==> src/rtl/insn_encoder_loader.sv <==
// Program loader: packs field-level commands into 32-bit instruction words and
// writes them into imem, holding the CPU in reset until the program is complete.
// Optional macro INSN_ENC_ILLEGAL_CHECK_EN drops and flags unknown opcodes.
module insn_encoder_loader #(
    parameter int ADDR_W = 12
) (
    input  logic              clock,
    input  logic              reset,
    input  logic              start,
    input  logic              cmd_valid,
    output logic              cmd_ready,
    input  logic [4:0]        cmd_opcode,
    input  logic [4:0]        cmd_rd,
    input  logic [4:0]        cmd_rs,
    input  logic [4:0]        cmd_rt,
    input  logic [4:0]        cmd_shamt,
    input  logic [4:0]        cmd_aluop,
    input  logic [16:0]       cmd_imm,
    input  logic [26:0]       cmd_target,
    input  logic              cmd_last,
    output logic              imem_we,
    output logic [ADDR_W-1:0] imem_addr,
    output logic [31:0]       imem_data,
    output logic              cpu_hold,
    output logic              done,
    output logic              ill_op,
    output logic              overflow
);

    localparam logic [4:0] OP_R    = 5'b00000;
    localparam logic [4:0] OP_J    = 5'b00001;
    localparam logic [4:0] OP_BNE  = 5'b00010;
    localparam logic [4:0] OP_JAL  = 5'b00011;
    localparam logic [4:0] OP_JR   = 5'b00100;
    localparam logic [4:0] OP_ADDI = 5'b00101;
    localparam logic [4:0] OP_BLT  = 5'b00110;
    localparam logic [4:0] OP_SW   = 5'b00111;
    localparam logic [4:0] OP_LW   = 5'b01000;
    localparam logic [4:0] OP_SETX = 5'b10101;
    localparam logic [4:0] OP_BEX  = 5'b10110;

    typedef enum logic [1:0] {S_LOAD, S_WRITE, S_DONE} state_t;

    state_t            state, state_d;
    logic [ADDR_W-1:0] ptr;
    logic              last_q;
    logic [31:0]       enc;
    logic              legal;
    logic              accept;
    logic              ptr_max;

    assign cmd_ready = (state == S_LOAD);
    assign imem_we   = (state == S_WRITE);
    assign accept    = cmd_valid & cmd_ready;
    assign ptr_max   = (ptr == {ADDR_W{1'b1}});

    // Anything not R/JI/JII falls through to the I-type layout.
    always_comb begin
        enc = {cmd_opcode, cmd_rd, cmd_rs, cmd_imm};
        case (cmd_opcode)
            OP_R:                         enc = {cmd_opcode, cmd_rd, cmd_rs, cmd_rt,
                                                 cmd_shamt, cmd_aluop, 2'b00};
            OP_J, OP_JAL, OP_SETX, OP_BEX: enc = {cmd_opcode, cmd_target};
            OP_JR:                        enc = {cmd_opcode, cmd_rd, 22'b0};
            default: ;
        endcase
    end

`ifdef INSN_ENC_ILLEGAL_CHECK_EN
    always_comb begin
        legal = 1'b0;
        case (cmd_opcode)
            OP_R, OP_J, OP_BNE, OP_JAL, OP_JR, OP_ADDI, OP_BLT,
            OP_SW, OP_LW, OP_SETX, OP_BEX: legal = 1'b1;
            default: legal = 1'b0;
        endcase
    end

    logic ill_q;
    always_ff @(posedge clock or negedge reset) begin
        if (!reset)
            ill_q <= 1'b0;
        else if (accept && !legal)
            ill_q <= 1'b1;
        else if (state == S_DONE && start)
            ill_q <= 1'b0;
    end
    assign ill_op = ill_q;
`else
    assign legal  = 1'b1;
    assign ill_op = 1'b0;
`endif

    always_ff @(posedge clock or negedge reset) begin
        if (!reset)
            state <= S_LOAD;
        else
            state <= state_d;
    end

    always_comb begin
        state_d = state;
        case (state)
            S_LOAD: begin
                if (accept) begin
                    if (legal)
                        state_d = S_WRITE;
                    else if (cmd_last)
                        state_d = S_DONE;
                end
            end
            S_WRITE: begin
                if (last_q || ptr_max)
                    state_d = S_DONE;
                else
                    state_d = S_LOAD;
            end
            S_DONE: begin
                if (start)
                    state_d = S_LOAD;
            end
            default: state_d = S_LOAD;
        endcase
    end

    always_ff @(posedge clock or negedge reset) begin
        if (!reset) begin
            ptr       <= '0;
            last_q    <= 1'b0;
            imem_addr <= '0;
            imem_data <= '0;
            done      <= 1'b0;
            cpu_hold  <= 1'b1;
            overflow  <= 1'b0;
        end else begin
            case (state)
                S_LOAD: begin
                    if (accept && legal) begin
                        imem_data <= enc;
                        imem_addr <= ptr;
                        last_q    <= cmd_last;
                    end else if (accept && cmd_last) begin
                        done     <= 1'b1;
                        cpu_hold <= 1'b0;
                    end
                end
                S_WRITE: begin
                    ptr <= ptr + ADDR_W'(1);
                    // A final write at the top address is a clean finish, not overflow.
                    if (last_q) begin
                        done     <= 1'b1;
                        cpu_hold <= 1'b0;
                    end else if (ptr_max) begin
                        overflow <= 1'b1;
                        done     <= 1'b1;
                    end
                end
                S_DONE: begin
                    if (start) begin
                        ptr      <= '0;
                        done     <= 1'b0;
                        overflow <= 1'b0;
                        cpu_hold <= 1'b1;
                    end
                end
                default: ;
            endcase
        end
    end

endmodule

==> config.mk <==
export PLATFORM = ihp-sg13g2
export DESIGN_NAME = insn_encoder_loader
export DESIGN_NICKNAME = d
export VERILOG_FILES = /design/src/rtl/insn_encoder_loader.sv
export SDC_FILE = /design/constraint.sdc
export NUM_CORES = 1
export LEC_CHECK = 0
export BUFFER_PORTS_ARGS = -buffer_cell sg13g2_buf_2
export CAP_MARGIN = 20
export CORE_MARGIN = 25
export CORE_UTILIZATION = 25
export CTS_BUF_LIST = sg13g2_buf_8
export DETAILED_ROUTE_END_ITERATION = 10
export PLACE_DENSITY = 0.47
export SYNTH_ARGS = -nofsm -noshare
export SYNTH_HDL_FRONTEND = slang
export SYNTH_SLANG_ARGS = --single-unit
==> constraint.sdc <==
create_clock -name clock -period 1.9 [get_ports clock]
set_input_delay 0.57 -clock clock [delete_from_list [all_inputs] [get_ports clock]]
set_output_delay 0.57 -clock clock [all_outputs]
set_load 0.005 [all_outputs]
==> summary.md, run 1 <==
| Metric | Value |
|---|---|
| Post-synth top area share | `58.1%` |
| Number of fill cells | `1329` |
| Status | `finished, violations left` |
| ANT cells | `0` |
| CP cell instances | `buf_2 -> xor2_1 -> nand3_1 -> a21oi_1 -> buf_1 -> mux2_1 -> mux2_1` |
| Most common cell in the netlist | `dfrbpq_1` |
| Initial DRC count | `90` |
| Total CTS buffers | `17` |
| Placed insts | `419` |
| Root buf cell | `buf_8` |
| Clk_skew | `5.25 ps` |
| CTS H-tree lvls | `4` |
| Top sig layer | `Metal4` |
| Max Cap Violations | `0` |
| Hold EP | `cpu_hold` |
| First-pass GRT wire length | `20.0 mm` |
| DRT Pass-1 Iters | `4` |
| Grt total ovfl | `0` |
| Post-synthesis cell count | `277` |
| Setup Viol. Count Final | `0` |
| Hold Buf Count CTS | `0` |
| Core area | `20100 um^2` |
| Layout Nets | `517` |
| CP peak stage delay | `200 ps` |
| Startpoint Class | `input port` |
| All-layer global routing usage | `4.80%` |
| CTS-repair resized insts | `0` |
| Rows | `37` |
| Top FF cell, synth | `dfrbpq_1` |
| Routed wl Metal4 | `57 um` |
| Compound-cell area share of the yosys netlist | `14.8%` |
| Slew @ Worst Pin | `338 ps` |
| WL per Instance | `31.2 um` |
| Num Clock Sinks | `62` |
| Max-fanout violation count | `1` |
| Largest family of logic cells by synthesized area | `compound AO/OA/AOI/OAI gates` |
| Max Slew Vio Count | `0` |
| Fmax | `681 MHz` |
| GPL Wtd Cong | `0.560` |
| DP Area | `6480 um^2` |
| Clk Latency, worst-skew pair | `220 ps` |
| Initial antenna violation count | `0` |
| TritonCTS clock tree | `done` |
| Crit-path most repeated cell | `mux2_1` |
| Reg clk slew, reported paths | `30 ps` |
| Routed Antenna Nets | `0` |
| Critical path class | `in2reg` |
| Via density | `5.57` |
| Initial Util | `25.9%` |
| Metal2 WL | `7.77 mm` |
| Post-synthesis mux area share | `9.41%` |
| Normalized max-slew margin | `86.5%` |
| Syn Area/Cell | `18.9 um^2` |
| Worst Path Required | `2000 ps` |
| Commonest cells post-synth | `62 x dfrbpq_1, 34 x a22oi_1, 26 x mux2_1` |
| Final Instance Area | `6890 um^2` |
| Mapped cell area | `5230 um^2` |
| Min cycle time layout | `1470 ps` |
| Unique masters post-synth | `27` |
| DP HPWL | `11.3 mm` |
| Post-synthesis xor/xnor area fraction | `2.22%` |
| Synth top area cells | `dfrbpq_1 58%, mux2_1 9.0%, a22oi_1 7.1%, a21oi_1 3.5%, nand2_1 3.3%` |
| Final cell count without fillers | `438` |
| Critical Path End Type | `flip-flop` |
| RSZ-0062 raised after global routing | `no` |
| Setup TNS Final | `0 ps` |
| Largest net degree at the start of global routing | `17` |
| Critical Path Fanout Max | `7` |
| Crit Reg-Reg Endpoint | `ptr[8]` |
| Worst path arrival time | `1570 ps` |
| # IOs | `129` |
| Failing checks | `fanout limit` |
| RR Startpoint | `state[0]` |
| FF-to-FF path depth | `5` |
| Area grow syn2layout | `31.9%` |
| Register bit total from synthesis | `62` |
| Synth warn | `1` |
| Synth Net Count | `356` |
| DIE HEIGHT | `195 um` |
| Final Hold Viols | `0` |
| Worst Path Buf+Inv | `2` |
| Design Power | `0.00496 W` |
| Power Density | `720 nW/um^2` |
| Critical-path top delay cell | `buf_1` |
| Share of layout cells above drive strength 1 | `34.7%` |
| Sequential area share after synthesis | `58.1%` |
| Hold_sp | `cpu_hold` |
| Via count | `2441` |
| I/O Buffers | `127` |
| Pleak | `864 nW` |
| Total Wirelength | `13.6 mm` |
| Simple-Gate Fraction of Synth Area | `10.3%` |
| DR DRC count | `0` |
| Hold WC Path Type | `reg2reg` |
| Min-Delay Path Depth | `2` |
| Postcts setup bufs | `0` |
| Tap cells | `0` |
| Maximum clock path buffer count | `2` |
| Delay-heaviest family, CP | `multiplexers` |
| Number of global-route vias before repair | `2671` |
| Yosys top cell by area | `dfrbpq_1` |
| Die Width | `195 um` |
| Die ar. | `37900 um^2` |
| WL Metal3 | `5.82 mm` |
| R2r setup slk | `590 ps` |
| Fin crit share | `77.2%` |
| Max VDD drop | `0.00595 V` |
[flip-flops by register name, summed over array words and instances (netlist names)]
name	cells
imem_data	32
imem_addr	12
ptr	12
state	2
cpu_hold	1
done	1
last_q	1
overflow	1
[worst min-delay path, delay by kind of cell, from the launching register on]
family	cells	cell delay, ps
AOI/OAI and AO/OA	1	40
DFF	1	180
and+or+nand+nor	1	30
[how the worst max path moves through the flow]
stage,from,end,slack [ps],depth (start not counted)
2_1_floorplan,cmd_opcode[0],imem_data[24],340,6
3_3_place_gp,cmd_opcode[0],imem_data[25],230,7
3_5_place_dp,cmd_opcode[0],imem_data[22],210,7
4_1_cts,cmd_opcode[0],imem_data[22],450,7
5_1_grt,cmd_opcode[0],imem_data[10],350,8
6_report,cmd_opcode[0],imem_data[22],430,7
[per-layer routing]
layer	track usage [%]	vias up
Metal5	0	-
Metal4	0	0
Metal3	7.58	18
Metal2	12.1	1076
Metal1	-	1347
[cell type report]
cell class	count	area [um^2]	share of cell area (%)
clock buffers	17	401	5.82
clock inverters	2	10.9	0.158
inverters	23	125	1.82
multi-input cells	175	1920	27.9
flip-flops and latches	62	3040	44.1
tie cells	1	7.26	0.105
repair buffers	158	1390	20.1
[layout by cell type, fill, tap and decap left out, types with 15 or more instances in the layout]
master,count
a21oi_1,20
a22oi_1,34
buf_1,26
buf_2,132
buf_8,17
dfrbpq_1,62
inv_1,25
mux2_1,26
nand2_1,24
nor2_1,16
o21ai_1,15
[stage by stage]
stage | hold WS (ps) | setup slack [ps] | utilization, %
finish | 282 | 432 | 34.2
global route | 308 | 354 | 34.2
CTS | 287 | 446 | 34.2
detailed placement | 278 | 209 | 32.2
global placement | 279 | 233 | 32.2
floorplan | 262 | 345 | -
[kinds of logic (layout without fill, tap and decap cells)]
| logic type | Yosys count | after routing |
|---|---|---|
| AOI/OAI and AO/OA | 76 | 76 |
| and+or+nand+nor | 64 | 64 |
| DFF | 62 | 62 |
| buffers and inverters | 39 | 200 |
| muxes | 27 | 27 |
| xor gates and xnor gates | 8 | 8 |
| other | 1 | 1 |
[report_power, final]
part / switching [W] / internal, W / total [W]
combinational: 0.000535 / 0.000640 / 0.00117
sequential: 0.000219 / 0.00255 / 0.00277
clock: 0.000366 / 0.000652 / 0.00102
Power figures use the tool's default switching activity.
==> run 2: changes to the inputs <==
PLACE_DENSITY = 0.49   (was 0.47)
clock period = 1.33 ns   (was 1.9 ns; I/O delays follow)
==> run 2 against run 1 <==
  * Register-to-register slack got worse by 390 ps
  * The run still ends with fanout limit unresolved
  * Non-clock buffer count grew 11
  * Combinational power up 49%
  * Global-route usage up 0.071 points
  * Worst hold slack worse by 2.3 ps
==> summary.md, run 2 (synthesized netlist as in run 1, its figures left out) <==
| Metric | Value |
|---|---|
| Status | `finished, violations left` |
| Failing checks | `fanout limit` |
| Fin crit share | `90.8%` |
| Initial DRC count | `93` |
| Setup TNS Final | `0 ps` |
| Largest net degree at the start of global routing | `17` |
| Setup Viol. Count Final | `0` |
| Total Wirelength | `13.7 mm` |
| CP cell instances | `nor2b_2 -> buf_1 -> buf_2` |
| Max Slew Vio Count | `0` |
| Register area | `3040 um^2` |
| Critical Path Fanout Max | `8` |
| Top reg by flops | `imem_data` |
| Routed Antenna Nets | `0` |
| Reg clk slew, reported paths | `30 ps` |
| Critical path class | `reg2out` |
| Max reg flops | `32` |
| Share of layout cells above drive strength 1 | `36.5%` |
| First-pass GRT wire length | `20.2 mm` |
| # IOs | `129` |
| Die ar. | `37900 um^2` |
| Initial Util | `25.9%` |
| Total CTS buffers | `17` |
| Worst path arrival time | `810 ps` |
| Max VDD drop | `0.00453 V` |
| Worst Path Buf+Inv | `2` |
| Tap cells | `0` |
| TritonCTS clock tree | `done` |
| Worst Path Required | `930 ps` |
| Power Density | `1010 nW/um^2` |
| CP peak stage delay | `190 ps` |
| Die Width | `195 um` |
| Number of global-route vias before repair | `2760` |
| Maximum clock path buffer count | `2` |
| All-layer global routing usage | `4.87%` |
| Most frequent cells in the layout | `133 x buf_2, 62 x dfrbpq_1, 34 x a22oi_1` |
| Pleak | `860 nW` |
| Most common cell after layout, fill and taps aside | `buf_2` |
| CTS-repair resized insts | `0` |
| DRT Pass-1 Iters | `4` |
| Num Clock Sinks | `62` |
| Via density | `5.56` |
| Hold WC Path Type | `reg2reg` |
| Min cycle time layout | `1210 ps` |
| Root buf cell | `buf_8` |
| Core area | `20100 um^2` |
| Final Hold Viols | `0` |
| Grt total ovfl | `0` |
| ANT cells | `0` |
| Top flop regs | `imem_data (32), imem_addr (12), ptr (12)` |
| Critical-path top delay cell | `dfrbpq_1` |
| DIE HEIGHT | `195 um` |
| Normalized max-slew margin | `91.1%` |
| I/O Buffers | `127` |
| DR DRC count | `0` |
| CTS H-tree lvls | `4` |
| GPL Wtd Cong | `0.551` |
| Critical Path End Type | `output port` |
| RSZ-0062 raised after global routing | `no` |
| Max-fanout violation count | `1` |
| WHS | `280 ps` |
| Clk_skew | `3.27 ps` |
| WL per Instance | `30.6 um` |
| Fmax | `828 MHz` |
| Delay-heaviest family, CP | `buffers and inverters` |
| Layout Nets | `528` |
| Max Cap Violations | `0` |
| Hold Buf Count CTS | `0` |
| Postcts setup bufs | `0` |
| Slew @ Worst Pin | `223 ps` |
| Post-layout utilization of the core | `35.3%` |
| Area grow syn2layout | `36.0%` |
| Multi-input logic area | `1930 um^2` |
| Rows | `37` |
| DP HPWL | `11.3 mm` |
| Initial antenna violation count | `0` |
| Clk Latency, worst-skew pair | `220 ps` |
| Number of fill cells | `1290` |
| Via count | `2495` |
| Startpoint Class | `flip-flop` |
## run 2: cell count changes in the layout (fill, tap and decap cells not counted)
cell / delta
a21oi_2: +1
buf_2: +1
buf_8: +6
buf_4: +4
a21oi_1: -1
## run 2: area by class of cell
cell class,instances,share of cell area [%]
Inverter,23,1.76
Multi-Input combinational cell,175,27.1
Timing Repair Buffer,169,22.4
Clock inverter,2,0.153
Tie cell,1,0.102
Sequential cell,62,42.7
Clock buffer,17,5.64
## run 2: worst reg2reg max path: stages (launching register included)
cell,delay [ps]
dfrbpq_1,190
nor2b_2,110
and4_1,190
buf_1,150
nand4_1,240
o21ai_1,120
## run 2: routing by layer
metal | up-vias | wire, um | GRT usage [%]
Metal5 | - | 0 | 0
Metal3 | 19 | 6450 | 8.39
Metal1 | 1362 | - | -
Metal4 | 0 | 59 | 0
Metal2 | 1114 | 7240 | 11.4
## run 2: worst paths after layout
| kind | from | to | slack (ps) | cells past startpoint |
|---|---|---|---|---|
| min in group asynchronous | reset | ptr[8] | 410 | 1 |
| min | imem_addr[11] | imem_addr[11] | 280 | 2 |
| min reg2reg | imem_addr[11] | imem_addr[11] | 280 | 2 |
| max in group asynchronous | reset | imem_data[21] | 550 | 3 |
| max | state[0] | imem_we | 120 | 3 |
| max reg2reg | state[0] | overflow | 200 | 5 |
## run 2: per-stage QoR
| stage | power (W) | worst slack [ps] | cells | instance area, um^2 |
|---|---|---|---|---|
| detailed placement | 0.00579 | -57.2 | 430 | 6690 |
| global route | 0.00758 | 62.0 | 449 | 7110 |
| global placement | 0.00576 | -36.0 | 430 | 6690 |
| CTS | 0.00728 | 101 | 449 | 7110 |
| floorplan | 0.00474 | 41.8 | 277 | 5230 |
| finish | 0.00715 | 123 | 449 | 7110 |
## run 2: report_power, final
part           internal, W  switching [W]
registers          0.00364       0.000317
logic             0.000964       0.000772
clock network     0.000931       0.000529
total              0.00553        0.00162
==> run 3: changes to the inputs <==
CORE_UTILIZATION = 35   (was 25)
PLACE_DENSITY = 0.64   (was 0.49)
==> run 3 against run 2 <==
  * The flow still finishes with violations (fanout limit)
  * Setup slack worse by 7.4 ps
  * Clock skew about the same
  * Power increased by 0.22%
  * Critical endpoint unchanged
  * Largest cell class unchanged
  * Maximum frequency shrank 0.61%
  * Clock-buffer cell count unchanged
  * Wire length shrank 2.7%
  * Final area up 0.59%
==> summary.md, run 3 (synthesized netlist as in run 1, its figures left out) <==
| Metric | Value |
|---|---|
| Status | `finished, violations left` |
| Failing checks | `fanout limit` |
| RSZ-0062 raised after global routing | `no` |
| Final Hold Viols | `0` |
| CP cell instances | `nor2b_2 -> buf_2 -> buf_2` |
| ANT cells | `0` |
| Seq pwr share | `55.0%` |
| Critical Path End Type | `output port` |
| Max VDD drop | `0.0147 V` |
| Core area | `14200 um^2` |
| Setup Viol. Count Final | `0` |
| TritonCTS clock tree | `done` |
| Die ar. | `29600 um^2` |
| All-layer global routing usage | `6.24%` |
| Pleak | `489 nW` |
| Routed Antenna Nets | `0` |
| CTS H-tree lvls | `4` |
| Normalized max-slew margin | `86.8%` |
| Die Width | `172 um` |
| Final cell count without fillers | `456` |
| Initial antenna violation count | `0` |
| Post-route setup slack | `115 ps` |
| Clk_skew | `2.82 ps` |
| Startpoint Class | `flip-flop` |
| Fmax | `823 MHz` |
| Switch share | `22.5%` |
| Critical Path Fanout Max | `8` |
| Sw Pwr | `0.00161 W` |
| DR DRC count | `0` |
| Max reg flops | `32` |
| Rows | `31` |
| Reg clk slew, reported paths | `30 ps` |
| DIE HEIGHT | `172 um` |
| Cell Int Power | `0.00555 W` |
| Initial DRC count | `153` |
| Root buf cell | `buf_8` |
| Min cycle time layout | `1210 ps` |
| Share of layout cells above drive strength 1 | `37.1%` |
| Pre-CTS WS | `-76.0 ps` |
| Area grow syn2layout | `36.8%` |
| Power Density | `1000 nW/um^2` |
| Hold WC Path Type | `reg2reg` |
| Via count | `2569` |
| Tap cells | `0` |
| Gate power share | `24.8%` |
| Post-layout utilization of the core | `50.2%` |
| Max Slew Vio Count | `0` |
| Most frequent cells in the layout | `139 x buf_2, 62 x dfrbpq_1, 34 x a22oi_1` |
| Postcts setup bufs | `0` |
| Max-fanout violation count | `1` |
| Via density | `5.63` |
| Slew @ Worst Pin | `332 ps` |
| Total Wirelength | `13.4 mm` |
| Critical-path top delay cell | `dfrbpq_1` |
| CTS-repair resized insts | `0` |
| Total CTS buffers | `17` |
| Fin crit share | `91.3%` |
| Maximum clock path buffer count | `2` |
| CP peak stage delay | `200 ps` |
| # IOs | `129` |
| Top flop regs | `imem_data (32), imem_addr (12), ptr (12)` |
| Clock network fraction of total power | `20.2%` |
| Number of global-route vias before repair | `2813` |
| Max Cap Violations | `0` |
| Grt total ovfl | `0` |
| Crit-path most repeated cell | `buf_2` |
| I/O Buffers | `127` |
| Hold Buf Count CTS | `0` |
| Num Clock Sinks | `62` |
| Critical path class | `reg2out` |
| Top reg by flops | `imem_data` |
| Worst Path Required | `930 ps` |
| GPL Wtd Cong | `0.588` |
| DP HPWL | `10.9 mm` |
| Placed insts | `437` |
| Layout Nets | `535` |
| Largest net degree at the start of global routing | `17` |
| Initial Util | `36.7%` |
| DRT Pass-1 Iters | `4` |
| First-pass GRT wire length | `19.6 mm` |
| WL per Instance | `29.3 um` |
| Most common cell after layout, fill and taps aside | `buf_2` |
| Setup TNS Final | `0 ps` |
| Clk Latency, worst-skew pair | `220 ps` |
| Worst path arrival time | `820 ps` |
==> run 3: cell types whose count changed in the layout (fill, tap and decap cells not counted), sizes merged <==
cell and delta:
buf +7
==> run 3: routing by layer <==
layer	wire (um)	vias to the layer above	part of all wire [%]	global-route usage, %
Metal4	223	0	1.7	0.107
Metal1	-	1383	-	-
Metal2	6970	1156	52	14.8
Metal3	6180	30	46	10.5
Metal5	0	-	0	0
==> run 3: layout make-up <==
| class | count | area [um^2] |
|---|---|---|
| fill | 832 | 7080 |
| sequential | 62 | 3040 |
| multi-input combinational | 175 | 1930 |
| timing repair buffer | 176 | 1630 |
| clock buffer | 17 | 401 |
| inverter | 23 | 125 |
| clock inverter | 2 | 10.9 |
| tie | 1 | 7.26 |
==> run 3: worst max-delay path: cells and delay by family (launching register included) <==
family | cells | cell delay [ps]
buf+inv | 2 | 260
simple gates | 1 | 130
flops | 1 | 200
==> run 3: per-stage QoR <==
stage          hold WS (ps)  power [W]  instance area, um^2
2_1_floorplan           262    0.00474                 5230
3_3_place_gp            273    0.00574                 6730
3_5_place_dp            277    0.00580                 6730
4_1_cts                 285    0.00727                 7140
5_1_grt                 308    0.00759                 7150
6_report                283    0.00717                 7150
==> run 3: path summary, 6_finish.rpt <==
path | startpoint | to | slack [ps] | cells past startpoint
worst min-delay path | cpu_hold | cpu_hold | 280 | 2
worst max-delay path | state[0] | imem_we | 120 | 3
worst min register to register | cpu_hold | cpu_hold | 280 | 2
min in group asynchronous | reset | imem_data[3] | 410 | 1
max in group asynchronous | reset | ptr[2] | 550 | 3
worst max register to register | state[0] | overflow | 160 | 5
==> run 3: power by group through the flow <==
| stage | registers [W] | logic (W) | clock network [W] |
|---|---|---|---|
| floorplan | 0.00392 | 0.000820 | 0 |
| global placement | 0.00396 | 0.00178 | 0 |
| detailed placement | 0.00397 | 0.00183 | 0 |
| CTS | 0.00396 | 0.00182 | 0.00148 |
| global route | 0.00403 | 0.00199 | 0.00157 |
| finish | 0.00394 | 0.00178 | 0.00145 |
